===== src/rtl/rom_dump_sequencer.sv =====
// Whole-chip PROM dump engine: sweeps every address, waits for the bus to settle,
// samples the data lines and streams one byte per address plus a trailing checksum.
//
// state       | meaning
// ------------+-----------------------------------------------------------
// ST_IDLE     | chip deselected, waiting for start
// ST_SETTLE   | address/selects driven, counting settle cycles
// ST_SAMPLE   | capture data bus into tx_data, accumulate checksum
// ST_SEND     | hold data byte until the transmitter accepts it
// ST_CHECKSUM | hold checksum byte until the transmitter accepts it
// ST_FINISH   | one-cycle done pulse, then back to idle
module rom_dump_sequencer #(
    parameter int DATA_WIDTH    = 8,
    parameter int ADDRESS_WIDTH = 9,
    parameter int SELECT_WIDTH  = 4,
    parameter int SETTLE_CYCLES = 16
) (
    input  logic                     clk,
    input  logic                     reset,
    input  logic                     start,
    input  logic                     abort,
    input  logic [DATA_WIDTH-1:0]    data_line_in,
    output logic [ADDRESS_WIDTH-1:0] address_line,
    output logic [SELECT_WIDTH-1:0]  operation,
    output logic [7:0]               tx_data,
    output logic                     tx_valid,
    input  logic                     tx_ready,
    output logic                     busy,
    output logic                     done
);

    localparam int CNT_W = (SETTLE_CYCLES > 1) ? $clog2(SETTLE_CYCLES) : 1;
    localparam logic [CNT_W-1:0] SETTLE_LAST = CNT_W'(SETTLE_CYCLES - 1);

    typedef enum logic [2:0] {
        ST_IDLE,
        ST_SETTLE,
        ST_SAMPLE,
        ST_SEND,
        ST_CHECKSUM,
        ST_FINISH
    } state_t;

    state_t                   state, state_nxt;
    logic [CNT_W-1:0]         counter, counter_nxt;
    logic [7:0]               checksum, checksum_nxt;
    logic [ADDRESS_WIDTH-1:0] address_nxt;
    logic [SELECT_WIDTH-1:0]  operation_nxt;
    logic [7:0]               tx_data_nxt;
    logic                     tx_valid_nxt;
    logic [7:0]               sample_byte;
    logic                     handshake;
    logic                     last_address;

    assign sample_byte  = 8'(data_line_in);
    assign handshake    = tx_valid && tx_ready;
    assign last_address = (address_line == '1);

    always_ff @(posedge clk) begin
        if (reset) begin
            state        <= ST_IDLE;
            counter      <= '0;
            checksum     <= '0;
            address_line <= '0;
            operation    <= '1;
            tx_data      <= '0;
            tx_valid     <= 1'b0;
            busy         <= 1'b0;
            done         <= 1'b0;
        end else begin
            state        <= state_nxt;
            counter      <= counter_nxt;
            checksum     <= checksum_nxt;
            address_line <= address_nxt;
            operation    <= operation_nxt;
            tx_data      <= tx_data_nxt;
            tx_valid     <= tx_valid_nxt;
            busy         <= (state_nxt != ST_IDLE);
            done         <= (state_nxt == ST_FINISH);
        end
    end

    always_comb begin
        state_nxt     = state;
        counter_nxt   = counter;
        checksum_nxt  = checksum;
        address_nxt   = address_line;
        operation_nxt = operation;
        tx_data_nxt   = tx_data;
        tx_valid_nxt  = tx_valid;

        case (state)
            ST_IDLE: begin
                if (start && !abort) begin
                    state_nxt     = ST_SETTLE;
                    address_nxt   = '0;
                    operation_nxt = '0;
                    checksum_nxt  = '0;
                    counter_nxt   = '0;
                end
            end
            ST_SETTLE: begin
                if (counter == SETTLE_LAST) begin
                    state_nxt = ST_SAMPLE;
                end else begin
                    counter_nxt = counter + CNT_W'(1);
                end
            end
            ST_SAMPLE: begin
                tx_data_nxt  = sample_byte;
                checksum_nxt = checksum + sample_byte;
                tx_valid_nxt = 1'b1;
                state_nxt    = ST_SEND;
            end
            ST_SEND: begin
                if (handshake) begin
                    tx_valid_nxt = 1'b0;
                    if (last_address) begin
                        // checksum already includes the byte just accepted
                        state_nxt    = ST_CHECKSUM;
                        tx_data_nxt  = checksum;
                        tx_valid_nxt = 1'b1;
                    end else begin
                        address_nxt = address_line + ADDRESS_WIDTH'(1);
                        counter_nxt = '0;
                        state_nxt   = ST_SETTLE;
                    end
                end
            end
            ST_CHECKSUM: begin
                if (handshake) begin
                    operation_nxt = '1;
                    tx_valid_nxt  = 1'b0;
                    state_nxt     = ST_FINISH;
                end
            end
            ST_FINISH: begin
                state_nxt   = ST_IDLE;
                address_nxt = '0;
                tx_data_nxt = '0;
            end
            default: begin
                state_nxt = ST_IDLE;
            end
        endcase

        if (abort && state != ST_IDLE) begin
            state_nxt     = ST_IDLE;
            tx_valid_nxt  = 1'b0;
            tx_data_nxt   = '0;
            operation_nxt = '1;
            address_nxt   = '0;
        end
    end

endmodule


===== config.mk =====
export PLATFORM = asap7
export DESIGN_NAME = rom_dump_sequencer
export DESIGN_NICKNAME = d
export VERILOG_FILES = /design/src/rtl/rom_dump_sequencer.sv
export SDC_FILE = /design/constraint.sdc
export NUM_CORES = 1
export LEC_CHECK = 0
export BUFFER_PORTS_ARGS = -buffer_cell BUFx2_ASAP7_75t_R
export CAP_MARGIN = 10
export CORE_MARGIN = 1
export CORE_UTILIZATION = 54
export CORNER = WC
export CTS_BUF_LIST = BUFx8_ASAP7_75t_R
export DETAILED_ROUTE_END_ITERATION = 16
export PLACE_DENSITY_LB_ADDON = 0.2
export REMOVE_ABC_BUFFERS = 1
export SETUP_SLACK_MARGIN = 10.0
export SYNTH_ARGS = -nofsm -noshare
export SYNTH_HDL_FRONTEND = slang
export SYNTH_SLANG_ARGS = --single-unit

===== constraint.sdc =====
# times in ps, capacitances in fF
create_clock -name clk -period 475 [get_ports clk]
set_input_delay 47.5 -clock clk [delete_from_list [all_inputs] [get_ports clk]]
set_output_delay 47.5 -clock clk [all_outputs]
set_load 10 [all_outputs]

## Word level (Yosys, flattened, before mapping)

Index checks and enable logic that the tools add are counted.

- Bits in registers: 39
- Logic and storage cells: 73
- Output and inout bits: 24
- Input port bits: 13

- Mux-type cells: 27
- Equal/unequal tests: 14
- Reductions and logical operators: 20
- Add/subtract/negate cells: 3

Operators by type and width:

| cell | count |
|---|---|
| 9-bit 2-to-1 mux | 3 |
| 9-bit case mux with 3 select lines | 1 |
| 8-bit 2-to-1 mux | 3 |
| 8-bit case mux with 3 select lines | 1 |
| 4-bit 2-to-1 mux | 5 |
| 3-bit 2-to-1 mux | 6 |
| 3-bit nonzero test | 6 |
| 8-bit case mux with 2 select lines | 1 |
| 3-bit case mux with 5 select lines | 1 |
| 2-bit inequality test (second input constant) | 6 |
| 4-bit case mux with 3 select lines | 1 |
| 9-bit by 1-bit adder with 9-bit output (second input constant) | 1 |
| 3-bit equality test (second input constant) | 3 |
| 9-bit equality test (second input constant) | 1 |
| 3-bit AND reduction | 3 |
| 8-bit adder | 1 |
| 4-bit case mux with 2 select lines | 1 |
| 3-bit by 2-bit equality test with 1-bit output (second input constant) | 2 |
| 5-bit AND reduction | 1 |
| 4-bit by 1-bit adder with 4-bit output (second input constant) | 1 |
| 4-bit equality test (second input constant) | 1 |
| 4-bit AND reduction | 1 |
| 2-bit nonzero test | 2 |
| 3-bit by 1-bit equality test with 1-bit output (second input constant) | 1 |
| other kinds (7) | 11 |

## Depth between registers and ports, before layout

Gate-level depths: netlist (run 1).

- Depth in word-level cells: 6
- Mapped depth: 9
- Depth with buffers taken out: 9

## Worst setup path after synthesis (run 1)

No wires, ideal clock.

- Path type: register -> register
- Start: register checksum[0]
- End: register checksum[6]
- Library setup time: 10.1 ps
- Clock period less this slack: 465.3 ps
- Stages on the path, launching flop included: 10
- Data required time: 464.9 ps
- Path buffers: 0
- Arrival time: 455.2 ps
- Setup slack: 9.7 ps
- Cell sequence: DFFHQNx1 -> INVx1 -> AND2x2 -> FAx1 -> MAJx2 -> MAJx2 -> MAJx2 -> MAJx2 -> OA211x2 -> OR3x1

- Longest elaborated chain between the ends: 2

RTL lines:

| item | line | source |
|---|---|---|
| from (decl) | 46 | `logic [7:0] checksum, checksum_nxt;` |
| from (signal assigned) | 73 | `checksum <= checksum_nxt;` |
| 8-bit adder | 111 | `checksum_nxt = checksum + sample_byte;` |
| 8-bit case mux with 2 select lines | 92 | `case (state)` |

Every way passes these cells.
A chain may end at the register's enable or synchronous reset.

## Worst setup path after layout (run 1)

Ends and elaborated chain as after synthesis.

==> results of run 1 <==
-- stage by stage --
stage / power [W] / setup WS, ps / util
6_report: 0.000156 / 4.52 / 0.642
5_1_grt: 0.000160 / -7.26 / 0.642
4_1_cts: 0.000157 / 7.42 / 0.642
3_5_place_dp: 0.0000944 / 7.00 / 0.620
3_3_place_gp: 0.0000943 / 9.25 / 0.620
2_1_floorplan: 0.0000888 / -24.4 / -
-- final cells by class --
type                    count  area (um^2)
inverters                  48         2.25
fillers                   353         22.3
repair buffers             54         3.94
well taps                  58         1.69
clock inverters             1       0.0729
multi-input cells         182         20.2
clock buffers               7         1.22
flip-flops and latches     36         10.5
-- layout by cell type, fill, tap and decap left out, types with 7 or more instances in the layout --
cell type and instances:
BUFx2_ASAP7_75t_R 54, INVx1_ASAP7_75t_R 43, DFFHQNx1_ASAP7_75t_R 36, OR3x1_ASAP7_75t_R 27
AND2x2_ASAP7_75t_R 12, AO21x1_ASAP7_75t_R 12, NOR2x1_ASAP7_75t_R 11, AND3x1_ASAP7_75t_R 11
OA21x2_ASAP7_75t_R 11, AO22x1_ASAP7_75t_R 11, AO221x1_ASAP7_75t_R 10, AND3x2_ASAP7_75t_R 8
OA211x2_ASAP7_75t_R 7, OAI21x1_ASAP7_75t_R 7, BUFx8_ASAP7_75t_R 7
-- final timing paths --
kind	slack (ps)	depth (start not counted)	end
setup reg to reg	5	9	checksum[6]$_SDFFE_PP0P_
setup / recovery	5	9	checksum[6]$_SDFFE_PP0P_
hold reg to reg	108	2	counter[1]$_SDFFE_PP0P_
hold / removal	26	2	counter[0]$_SDFFE_PP0P_
-- state kept, by name (all words and copies together), names as in the netlist --
signal,flops
checksum,8
operation,1
done,1
address_line,9
busy,1
tx_data,8
tx_valid,1
counter,4
state,3
-- per-layer routing --
metal  GRT usage  up-vias  part of all wire
M1             -     1056                 -
M2         0.190     1365              0.43
M3         0.144      137              0.44
M4        0.0259       25             0.090
M5        0.0261        0             0.037
M6             0        0                 0
M7             0        -                 0
-- timing repair --
item,4_1_cts,5_1_grt
setup buffers,1,0
endpoints found under the setup margin,1,1
pin swaps,1,1
-- power groups by stage --
stage / sequential (W) / combinational [W] / clock (W)
after floorplan: 0.0000750 / 0.0000137 / 0
after global placement: 0.0000747 / 0.0000196 / 0
after detailed placement: 0.0000747 / 0.0000198 / 0
after CTS: 0.0000723 / 0.0000198 / 0.0000650
after global routing: 0.0000723 / 0.0000206 / 0.0000670
final: 0.0000723 / 0.0000198 / 0.0000644
-- cells by family (layout without fill, tap and decap cells) --
group / count (synthesis) / count (layout) / share of synthesized area
adders and majority gates: 5 / 5 / 0.0211
and+or+nand+nor: 96 / 96 / 0.268
DFF: 36 / 36 / 0.304
buffers and inverters: 64 / 110 / 0.112
xor gates and xnor gates: 10 / 10 / 0.0472
AOI/OAI and AO/OA: 71 / 71 / 0.248
==> results, run 1 <==
- The startpoint of the most critical register-to-register path is checksum[0]$_SDFFE_PP0P_.
- Across the routed clock network, the largest skew measured is 3.17 ps.
- After detailed routing, the number of remaining DRC violations is 0.
- The clock latency on the worst-skew pair is 67 ps.
- The wire length per cell is 1.61 um.
- The most critical setup path has its startpoint at checksum[0]$_SDFFE_PP0P_.
- The die covers between 100 and 150 um^2.
- The synthesized design spends more area on one cell type than any other, namely DFFHQNx1_ASAP7_75t_R.
- For this run, the total global-route usage over all layers was measured as 0.0790.
- Of the total power, the share spent switching nets is 0.240.
- Along the worst path, the maximum fanout reaches 2.
- The largest individual stage delay along the critical path comes from the cell DFFHQNx1_ASAP7_75t_R.
- The gate count after technology mapping is 282.
- The worst relative slew slack is 0.646.
- The run finished with clean final reports.
- The maximum clock path buffer count is 2.
- The initial detailed-routing violation count is 76.
- 0 antenna diodes ended up in the layout.
- Power spread over the standard cell area amounts to around 4000 nW/um^2.
- Dividing the synthesized area by the synthesized cell count gives 0.123 um^2.
- The tree is rooted in a BUFx8_ASAP7_75t_R.
- The number of distinct standard cells referenced by the synthesized netlist is 45.
- For this block, wires on M2 add up to 266 um.
- Of all flip-flops after synthesis, the portion carrying an async set or reset was 0.
- Setup repair after global routing could not meet its margin everywhere.
- The mean number of vias per cell is 6.69.
- The max-slew violation total from the final report is 0.
- Broken down by cell family, the worst path's largest delay share belongs to adder cells.
- VDD sags by at most 1.64 mV.
- In the synthesized netlist, the cells that appear most often are INVx1_ASAP7_75t_R (43), DFFHQNx1_ASAP7_75t_R (36), OR3x1_ASAP7_75t_R (27).
- The startpoint identified for the worst hold timing path is reset.
- The final number of hold-violating endpoints is 0.
- Ranked by total cell area, the synthesized netlist is headed by DFFHQNx1_ASAP7_75t_R (30%), OR3x1_ASAP7_75t_R (6.8%), INVx1_ASAP7_75t_R (5.4%), AO221x1_ASAP7_75t_R (4.2%), AO22x1_ASAP7_75t_R (4.2%).
- The total detailed-routing wirelength is 621 um.
- The routed design could run at a clock period as short as 470 ps.
- The post-CTS clock slew at the launch and capture registers of the worst setup and hold paths is 23 ps.
- For this run, the top clock speed supported by timing is around 2100 MHz.
- Setup violations remaining at the end of the flow were counted as 0.
- In this run the cell area measured after placement is just under 40 um^2.
- The total iterations of the first detailed-routing run is 3.
- The aggregate negative setup slack is 0 ps.
- At the worst endpoint, the arrival time is 533 ps.
- Across the run, the number of max-cap violations was 0.
- The initial utilization of the core area, before any placement, comes to 0.556.
- The wire length of the first global-routing pass is 1040 um.
- The count of placed standard cells including taps is 377.
- Of the total power, the clock network draws 0.412.
- The floorplan has 29 rows.
- The critical path goes through INVx1 > AND2x2 > FAx1 > MAJx2 > MAJx2 > MAJx2 > MAJx2 > OA211x2 > OR3x1.
- The M3 wirelength from detailed routing is 274 um.
- The number of clock buffers added by TritonCTS is 5.
- The sum of net half-perimeters after detailed placement is 471 um.
- 37 I/O pins were placed.
- The type of element launching the critical path is a register.
- In this run the remaining antenna-violating nets after routing total 0.
- Once layout is complete, the cells apart from fillers number just under 400.
- Summing every instance area after synthesis gives 34.6 um^2.
- TritonCTS built the clock tree.
- After routing the design area is 39.9 um^2.
- The slew at the pin closest to its max-slew limit is 113 ps.
- Of the cells placed in the final design, the portion with a size suffix greater than 1 is 0.409.
- The logic gate share of total power is 0.126.
- The share of total power dissipated in sequential elements is 0.462.
- The maximum number of pins on one net before global-route repair is 14.
- In the final design database the tool counted between 300 and 400 nets.
- The final route contains about 2600 vias.
- The relative area change from synthesis to final layout is 15.3%.
- The number of buffers inserted by hold repair at cts is 0.
- The clock net in this run drives a total of 36 sinks.
- The area of the placeable core is between 60 and 70 um^2.
- Hold timing on the final database bottoms out at a slack of 26.0 ps.
- Global routing finished with a remaining overflow of 0.
- The prevailing post-synth register cell is DFFHQNx1_ASAP7_75t_R.
- The congestion estimate from routability-driven global placement came to 0.519.
- The cell with the most instances on the worst path is MAJx2_ASAP7_75t_R.
- The portion of synthesized cell area occupied by the leading cell type is 0.304.
- During placement, the flow inserted port buffers numbering 36.
- The number of gates given a new drive strength after cts is 0.
- The total number of H-tree levels is 2.
- The internal power consumption is around 0.00012 W.
- The worst setup path is of the register to register kind.
- In this run the horizontal extent of the chip is 10.0 um.
- The worst setup path is captured at a register.
- For this run, the number of Yosys warnings is 1.
- The most common cell in the synthesized netlist is INVx1_ASAP7_75t_R.
- The analysis attributes to cell leakage a power of 542 nW.
- For this run, the register share of the synthesized area comes to 0.304.
- STA puts the critical path data required time at 537 ps.
- In this run, synthesis produced a sequential element count of 36.
- Dividing the final minimum period by the clock period gives 0.990.
- The number of global-route vias before repair is 2393.
- The switching power summed over all nets is 0.0000375 W.
- The y dimension of the die is 10.0 um.
- Summed over all nets, wire length on M4 after detailed routing comes to 56 um.
- Together, buffers and inverters on the worst path number 1.
- The class of the most critical hold timing path is input pin to register.
- The delay contributed by the slowest stage of the critical path is 81 ps.
No activity file was read; power rests on OpenSTA's default activity.
==> run 2, diff against run 1 <==
PLACE_DENSITY = 0.9   (was not set)
PLACE_DENSITY_LB_ADDON = not set   (was 0.2)
==> results, run 2 (synthesized netlist as in run 1, its figures left out) <==
- STA classifies the critical path startpoint as a register.
- The mean number of vias per cell is 6.74 (+0.75%).
- The count of port buffers added during placement is 36 (unchanged).
- The critical-path maximum fanout is 2 (unchanged).
- The relative area change from synthesis to final layout is 14.6%.
- The peak supply drop came to 1.67 mV (+2.4%).
- The final number of hold-violating endpoints is 0 (unchanged).
- The total number of vias is 2589 (+0.23%).
- The number of flip-flops in the largest register is 9 (unchanged).
- The highest attainable clock frequency is 2110 MHz (-0.60%).
- The data arrival time of the worst path is 535 ps (+2 ps).
- The floorplan die width is 10.0 um (unchanged).
- The static leakage is 535 nW (-1.2%).
- The run finished with clean final reports.
- The final clock skew came to 3.47 ps (+0.304 ps).
- The maximum number of pins on one net before global-route repair is 14 (unchanged).
- The critical path class is register to register.
- The total detailed-routing wirelength is 609 um (-1.9%).
- The full die area came to 100 um^2 (unchanged).
- The total iterations of the first detailed-routing run is 4 (+1).
- The worst relative slew slack came to 0.607 (-0.0393).
- The number of buffers inserted by hold repair at cts is 0 (unchanged).
- The number of gates given a new drive strength after cts came to 0 (unchanged).
- The worst setup path is captured at a register.
- The layout net count is 339 (-0.59%).
- In the layout the commonest cells are BUFx2_ASAP7_75t_R (52), INVx1_ASAP7_75t_R (44), DFFHQNx1_ASAP7_75t_R (36).
- The final setup violation count is 0 (unchanged).
- The power density over cell area is 3820 nW/um^2 (-2.6%).
- The weighted congestion reported at the end of routability-driven placement was 0.524 (+0.85%).
- The number of violations of the max-capacitance limit is 0 (unchanged).
- The DRC violation count after routing is 0 (unchanged).
- The count of nets left with antenna violations after detail routing is 0 (unchanged).
- In the final layout, the registers with the most flip-flops are address_line: 9 flops, checksum: 8 flops, tx_data: 8 flops.
- The total power is 0.000151 W (-3.2%).
- In this run the worst hold path is classified as input pin to register.
- The total number of H-tree levels came to 2 (unchanged).
- The footprint of the multi-input gates is 20.2 um^2 (unchanged).
- The max-slew violation total from the final report is 0 (unchanged).
- The maximum clock path buffer count is 2 (unchanged).
- The number of inserted diodes is 0 (unchanged).
- The global-route usage over all layers was 0.0778 (-0.00120).
- The number of global-route vias before repair was 2374 (-0.79%).
- The slew at the pin closest to its max-slew limit is 126 ps (+12.6 ps).
- The buffer cell driving the clock tree root is BUFx8_ASAP7_75t_R.
- The wire length of the first global-routing pass is 1030 um (-0.29%).
- The fraction of layout instances using a drive strength above 1 is 0.402 (-0.00670).
- The sum of net half-perimeters after detailed placement is 485 um (+3.0%).
- The TritonCTS buffer count is 5 (unchanged).
- The total grt overflow was 0 (unchanged).
- The post-CTS clock slew at the launch and capture registers of the worst setup and hold paths is 22 ps (about the same).
- The clock tree from TritonCTS is done.
- The clock period minus final worst setup slack is 473 ps (+2.82 ps).
- The I/O pin total is 37 (unchanged).
- The count of standard-cell rows is 29 (unchanged).
- The clock sink count is 36 (unchanged).
- The effective utilization at floorplan came to 0.556 (unchanged).
- The area of the placeable core is 62.2 um^2 (unchanged).
- The wire length per cell is 1.59 um (-1.4%).
- The final core utilization is 0.638 (-0.00422).
- The number of fill cells was 327 (-7.4%).
- The y dimension of the die is 10.0 um (unchanged).
- The data required time at the worst endpoint was 537 ps (about the same).
- The post-route fraction of the period consumed by the critical path is 0.996 (+0.00593).
- The clock latency on the worst-skew pair is 67 ps (about the same).
- The commonest non-fill, non-tap cell in the layout is BUFx2_ASAP7_75t_R.
- The largest register by flop count is address_line.
- The final worst hold slack was 25.6 ps (-0.361 ps).
- The initial detailed-routing violation count is 60 (-21%).
- The total area of sequential cells came to 10.5 um^2 (unchanged).
- Setup repair after global routing could not meet its margin everywhere.
==> run 2: path summary, 6_finish.rpt <==
kind         slack [ps]                           end  cells past startpoint                         start
max                   2      checksum[6]$_SDFFE_PP0P_                      9      checksum[0]$_SDFFE_PP0P_
min                  26       counter[0]$_SDFFE_PP0P_                      2                         reset
max reg2reg           2      checksum[6]$_SDFFE_PP0P_                      9      checksum[0]$_SDFFE_PP0P_
min reg2reg         105  address_line[2]$_SDFFE_PP0P_                      2  address_line[1]$_SDFFE_PP0P_
==> run 2: what timing repair did <==
action / in CTS / in global routing
setup endpoints to repair: 1 / 1
pin swaps: 0 / 1
setup buffers: 0 / 1
==> run 2: per-stage QoR <==
step	instances	instance area, um^2	worst slack, ps	TNS (ps)
global route	384	39.6	-5.52	-5.52
CTS	383	39.6	0.535	0
global placement	375	38.4	12.1	0
floorplan	266	33.0	-24.4	-52.1
finish	384	39.6	1.70	0
detailed placement	375	38.4	2.41	0
==> run 2: where the power goes <==
group | total (W) | switching [W] | leakage (nW) | internal (W)
Combinational | 0.0000194 | 0.0000119 | 422 | 0.00000705
Clock | 0.0000594 | 0.0000247 | 21.6 | 0.0000346
Sequential | 0.0000727 | 0.000000850 | 91.5 | 0.0000717
Total | 0.000151 | 0.0000375 | 535 | 0.000113
==> run 2: area by class of cell <==
class,instances,share of cell area
clock buffer,6,0.0265
clock inverter,2,0.00331
inverter,48,0.0567
sequential,36,0.265
multi-input combinational,182,0.510
tap,58,0.0427
timing repair buffer,52,0.0957
==> run 2: routing by layer <==
metal,routed length [um],up-vias,GRT usage,share of wire
M1,-,1052,-,-
M2,237,1336,0.182,0.39
M3,284,169,0.150,0.47
M4,66,32,0.0222,0.11
M5,21,0,0.0236,0.034
M6,0,0,0,0
M7,0,-,0,0
==> run 2: critical path: stages (launching register included) <==
cell,delay [ps]
DFFHQNx1_ASAP7_75t_R,84
INVx1_ASAP7_75t_R,24
AND2x2_ASAP7_75t_R,36
FAx1_ASAP7_75t_R,34
MAJx2_ASAP7_75t_R,51
MAJx2_ASAP7_75t_R,46
MAJx2_ASAP7_75t_R,44
MAJx2_ASAP7_75t_R,45
OA211x2_ASAP7_75t_R,57
OR3x1_ASAP7_75t_R,45
==> run 3, diff against run 2 <==
ABC_CLOCK_PERIOD_IN_PS = 420   (was not set)
SKIP_CTS_REPAIR_TIMING = 1   (was not set)
clock period = 420 ps   (was 475 ps; I/O delays follow)
==> results, run 3 (synthesized netlist as in run 1, its figures left out) <==
- The run finished, with violations left.
- The final reports fail on negative setup slack.
- The class of the most critical hold timing path is input pin to register.
- The signal on the critical path passes through INVx1 > AND2x2 > FAx1 > MAJx2 > MAJx2 > MAJx2 > MAJx2 > OA211x2 > OR3x1.
- The effective utilization at floorplan is 0.556 (unchanged).
- The total area of sequential cells is 10.5 um^2 (unchanged).
- The switching power share of the total was 0.263 (+0.0157).
- The clock period minus final worst setup slack is 462 ps (-11.3 ps).
- The commonest non-fill, non-tap cell in the layout is BUFx2_ASAP7_75t_R.
- The final setup violation count is 10 (+10).
- The worst setup path is captured at a register.
- The type of element launching the critical path is a register.
- The wire length per cell is 1.58 um (-0.39%).
- The count of standard-cell rows is 29 (unchanged).
- The footprint of the multi-input gates is 20.2 um^2 (about the same).
- The global-route usage over all layers is 0.0811 (+0.00324).
- The clock tree from TritonCTS is done.
- The mean number of vias per cell is 6.66 (-1.2%).
- The switching power summed over all nets came to 0.0000444 W (+18%).
- Setup repair after global routing could not meet its margin everywhere.
- The maximum number of pins on one net before global-route repair came to 15 (+1).
- The number of inserted diodes is 0 (unchanged).
- The largest register by flop count is address_line.
- The count of nets left with antenna violations after detail routing came to 0 (unchanged).
- The number of global-route vias before repair is 2490 (+4.9%).
- The TritonCTS buffer count is 5 (unchanged).
- The sum of net half-perimeters after detailed placement is 512 um (+5.6%).
- The full die area is 100 um^2 (unchanged).
- The weighted congestion reported at the end of routability-driven placement is 0.527 (+0.53%).
- The max-slew violation total from the final report is 0 (unchanged).
- The total power was 0.000168 W (+11%).
- The layout net count is 369 (+8.8%).
- The internal power consumption came to 0.000124 W (+8.9%).
- The most numerous cell type found on the critical path is MAJx2_ASAP7_75t_R.
- The delay contributed by the slowest stage of the critical path is 81 ps (-3 ps).
- The critical path class is register to register.
- The DRC violation count after routing is 0 (unchanged).
- The maximum clock path buffer count is 2 (unchanged).
- The total number of vias came to 2758 (+6.5%).
- The total detailed-routing wirelength is 654 um (+7.4%).
- The highest attainable clock frequency is 2160 MHz (+2.4%).
- The post-CTS clock slew at the launch and capture registers of the worst setup and hold paths came to 25 ps (+3 ps).
- The total grt overflow is 0 (unchanged).
- The data arrival time of the worst path came to 524 ps (-11 ps).
- The post-route cell area is 42.0 um^2 (+6.1%).
- The floorplan die width is 10.0 um (unchanged).
- The critical-path maximum fanout is 2 (unchanged).
- The data required time at the worst endpoint is 482 ps (-54 ps).
- The initial detailed-routing violation count is 79 (+32%).
- The sequential share of power is 0.485 (+0.005).
- The wire length of the first global-routing pass is 1060 um (+2.5%).
- The clock sink count is 36 (unchanged).
- The largest registers in the layout are address_line: 9 flops, checksum: 8 flops, tx_data: 8 flops.
- The power density over cell area is 4010 nW/um^2 (+4.9%).
- The cell area after placement was 40.2 um^2 (+4.8%).
- The slowest cell on the critical path is DFFHQNx1_ASAP7_75t_R.
- The final number of hold-violating endpoints came to 0 (unchanged).
- The total iterations of the first detailed-routing run was 4 (unchanged).
- The fraction of layout instances using a drive strength above 1 came to 0.458 (+0.0560).
- The post-route fraction of the period consumed by the critical path came to 1.10 (+0.104).
- The I/O pin total was 37 (unchanged).
- The number of flip-flops in the largest register is 9 (unchanged).
- The peak supply drop is 1.23 mV (-26%).
- The slew at the pin closest to its max-slew limit is 110 ps (-16.1 ps).
- The y dimension of the die is 10.0 um (unchanged).
- The number of fill cells is 325 (-0.61%).
- The top cell types in the final layout, fill and taps aside, are BUFx2_ASAP7_75t_R (75), INVx1_ASAP7_75t_R (43), DFFHQNx1_ASAP7_75t_R (36).
- The relative area change from synthesis to final layout is 21.6%.
- The worst relative slew slack is 0.657 (+0.0503).
- The post-route worst setup slack is -42.0 ps (-43.7 ps).
- The area of the placeable core is 62.2 um^2 (unchanged).
- The clock latency on the worst-skew pair is 68 ps (about the same).
- The count of port buffers added during placement came to 36 (unchanged).
- The part of the total power dissipated in the clock network is 0.377 (-0.015).
- The logic gate share of total power is 0.138 (+0.010).
- The total number of H-tree levels came to 2 (unchanged).
- The final clock skew came to 4.33 ps (+0.865 ps).
- The number of violations of the max-capacitance limit is 0 (unchanged).
- The static leakage is 600 nW (+12%).
- The cell sitting at the root of the clock tree is a BUFx8_ASAP7_75t_R.
## run 3: cell types whose count changed in the layout (fill, tap and decap cells not counted), sizes merged
cell | before | now
BUF | 58 | 87
INV | 50 | 51
## run 3: layer usage
| layer | track usage | vias to the layer above | wire (um) |
|---|---|---|---|
| M1 | - | 1111 | - |
| M2 | 0.175 | 1437 | 233 |
| M3 | 0.165 | 179 | 320 |
| M4 | 0.0197 | 31 | 76 |
| M5 | 0.0321 | 0 | 24 |
| M6 | 0 | 0 | 0 |
| M7 | 0 | - | 0 |
## run 3: power groups by stage
| stage | combinational (W) | sequential (W) | clock [W] |
|---|---|---|---|
| global placement | 0.0000228 | 0.0000844 | 0 |
| detailed placement | 0.0000231 | 0.0000844 | 0 |
| finish | 0.0000232 | 0.0000817 | 0.0000636 |
| global route | 0.0000241 | 0.0000817 | 0.0000670 |
| floorplan | 0.0000155 | 0.0000849 | 0 |
| CTS | 0.0000232 | 0.0000817 | 0.0000641 |
## run 3: path summary, 6_finish.rpt
path         cells past startpoint  slack, ps                       end                     start
min                              2         21   counter[0]$_SDFFE_PP0P_                     reset
min reg2reg                      2        108   counter[2]$_SDFFE_PP0P_   counter[2]$_SDFFE_PP0P_
max reg2reg                      9        -42  checksum[6]$_SDFFE_PP0P_  checksum[0]$_SDFFE_PP0P_
max                              9        -42  checksum[6]$_SDFFE_PP0P_  checksum[0]$_SDFFE_PP0P_
## run 3: layout make-up
| type | instances | area share |
|---|---|---|
| Multi-Input combinational cell | 182 | 0.481 |
| Sequential cell | 36 | 0.250 |
| Clock inverter | 3 | 0.00520 |
| Inverter | 48 | 0.0534 |
| Clock buffer | 5 | 0.0208 |
| Tap cell | 58 | 0.0402 |
| Timing Repair Buffer | 82 | 0.149 |
## run 3: worst max-delay path, delay by kind of cell, from the launching register on
family,cells,cell delay [ps]
adders and majority gates,5,216
AOI/OAI and AO/OA,1,53
DFF,1,81
and+or+nand+nor,2,83
buffers and inverters,1,22
## run 3: per-stage QoR
| stage | TNS, ps | worst slack (ps) | hold WS, ps | util | cells |
|---|---|---|---|---|---|
| after global placement | -183 | -30.3 | 93.8 | 0.647 | 398 |
| after CTS | -301 | -43.9 | 20.8 | 0.665 | 406 |
| after global routing | -221 | -51.2 | 22.5 | 0.677 | 414 |
| after detailed placement | -259 | -38.2 | 95.8 | 0.647 | 398 |
| after floorplan | -497 | -79.4 | 36.9 | - | 266 |
| final | -127 | -42.0 | 20.8 | 0.677 | 414 |
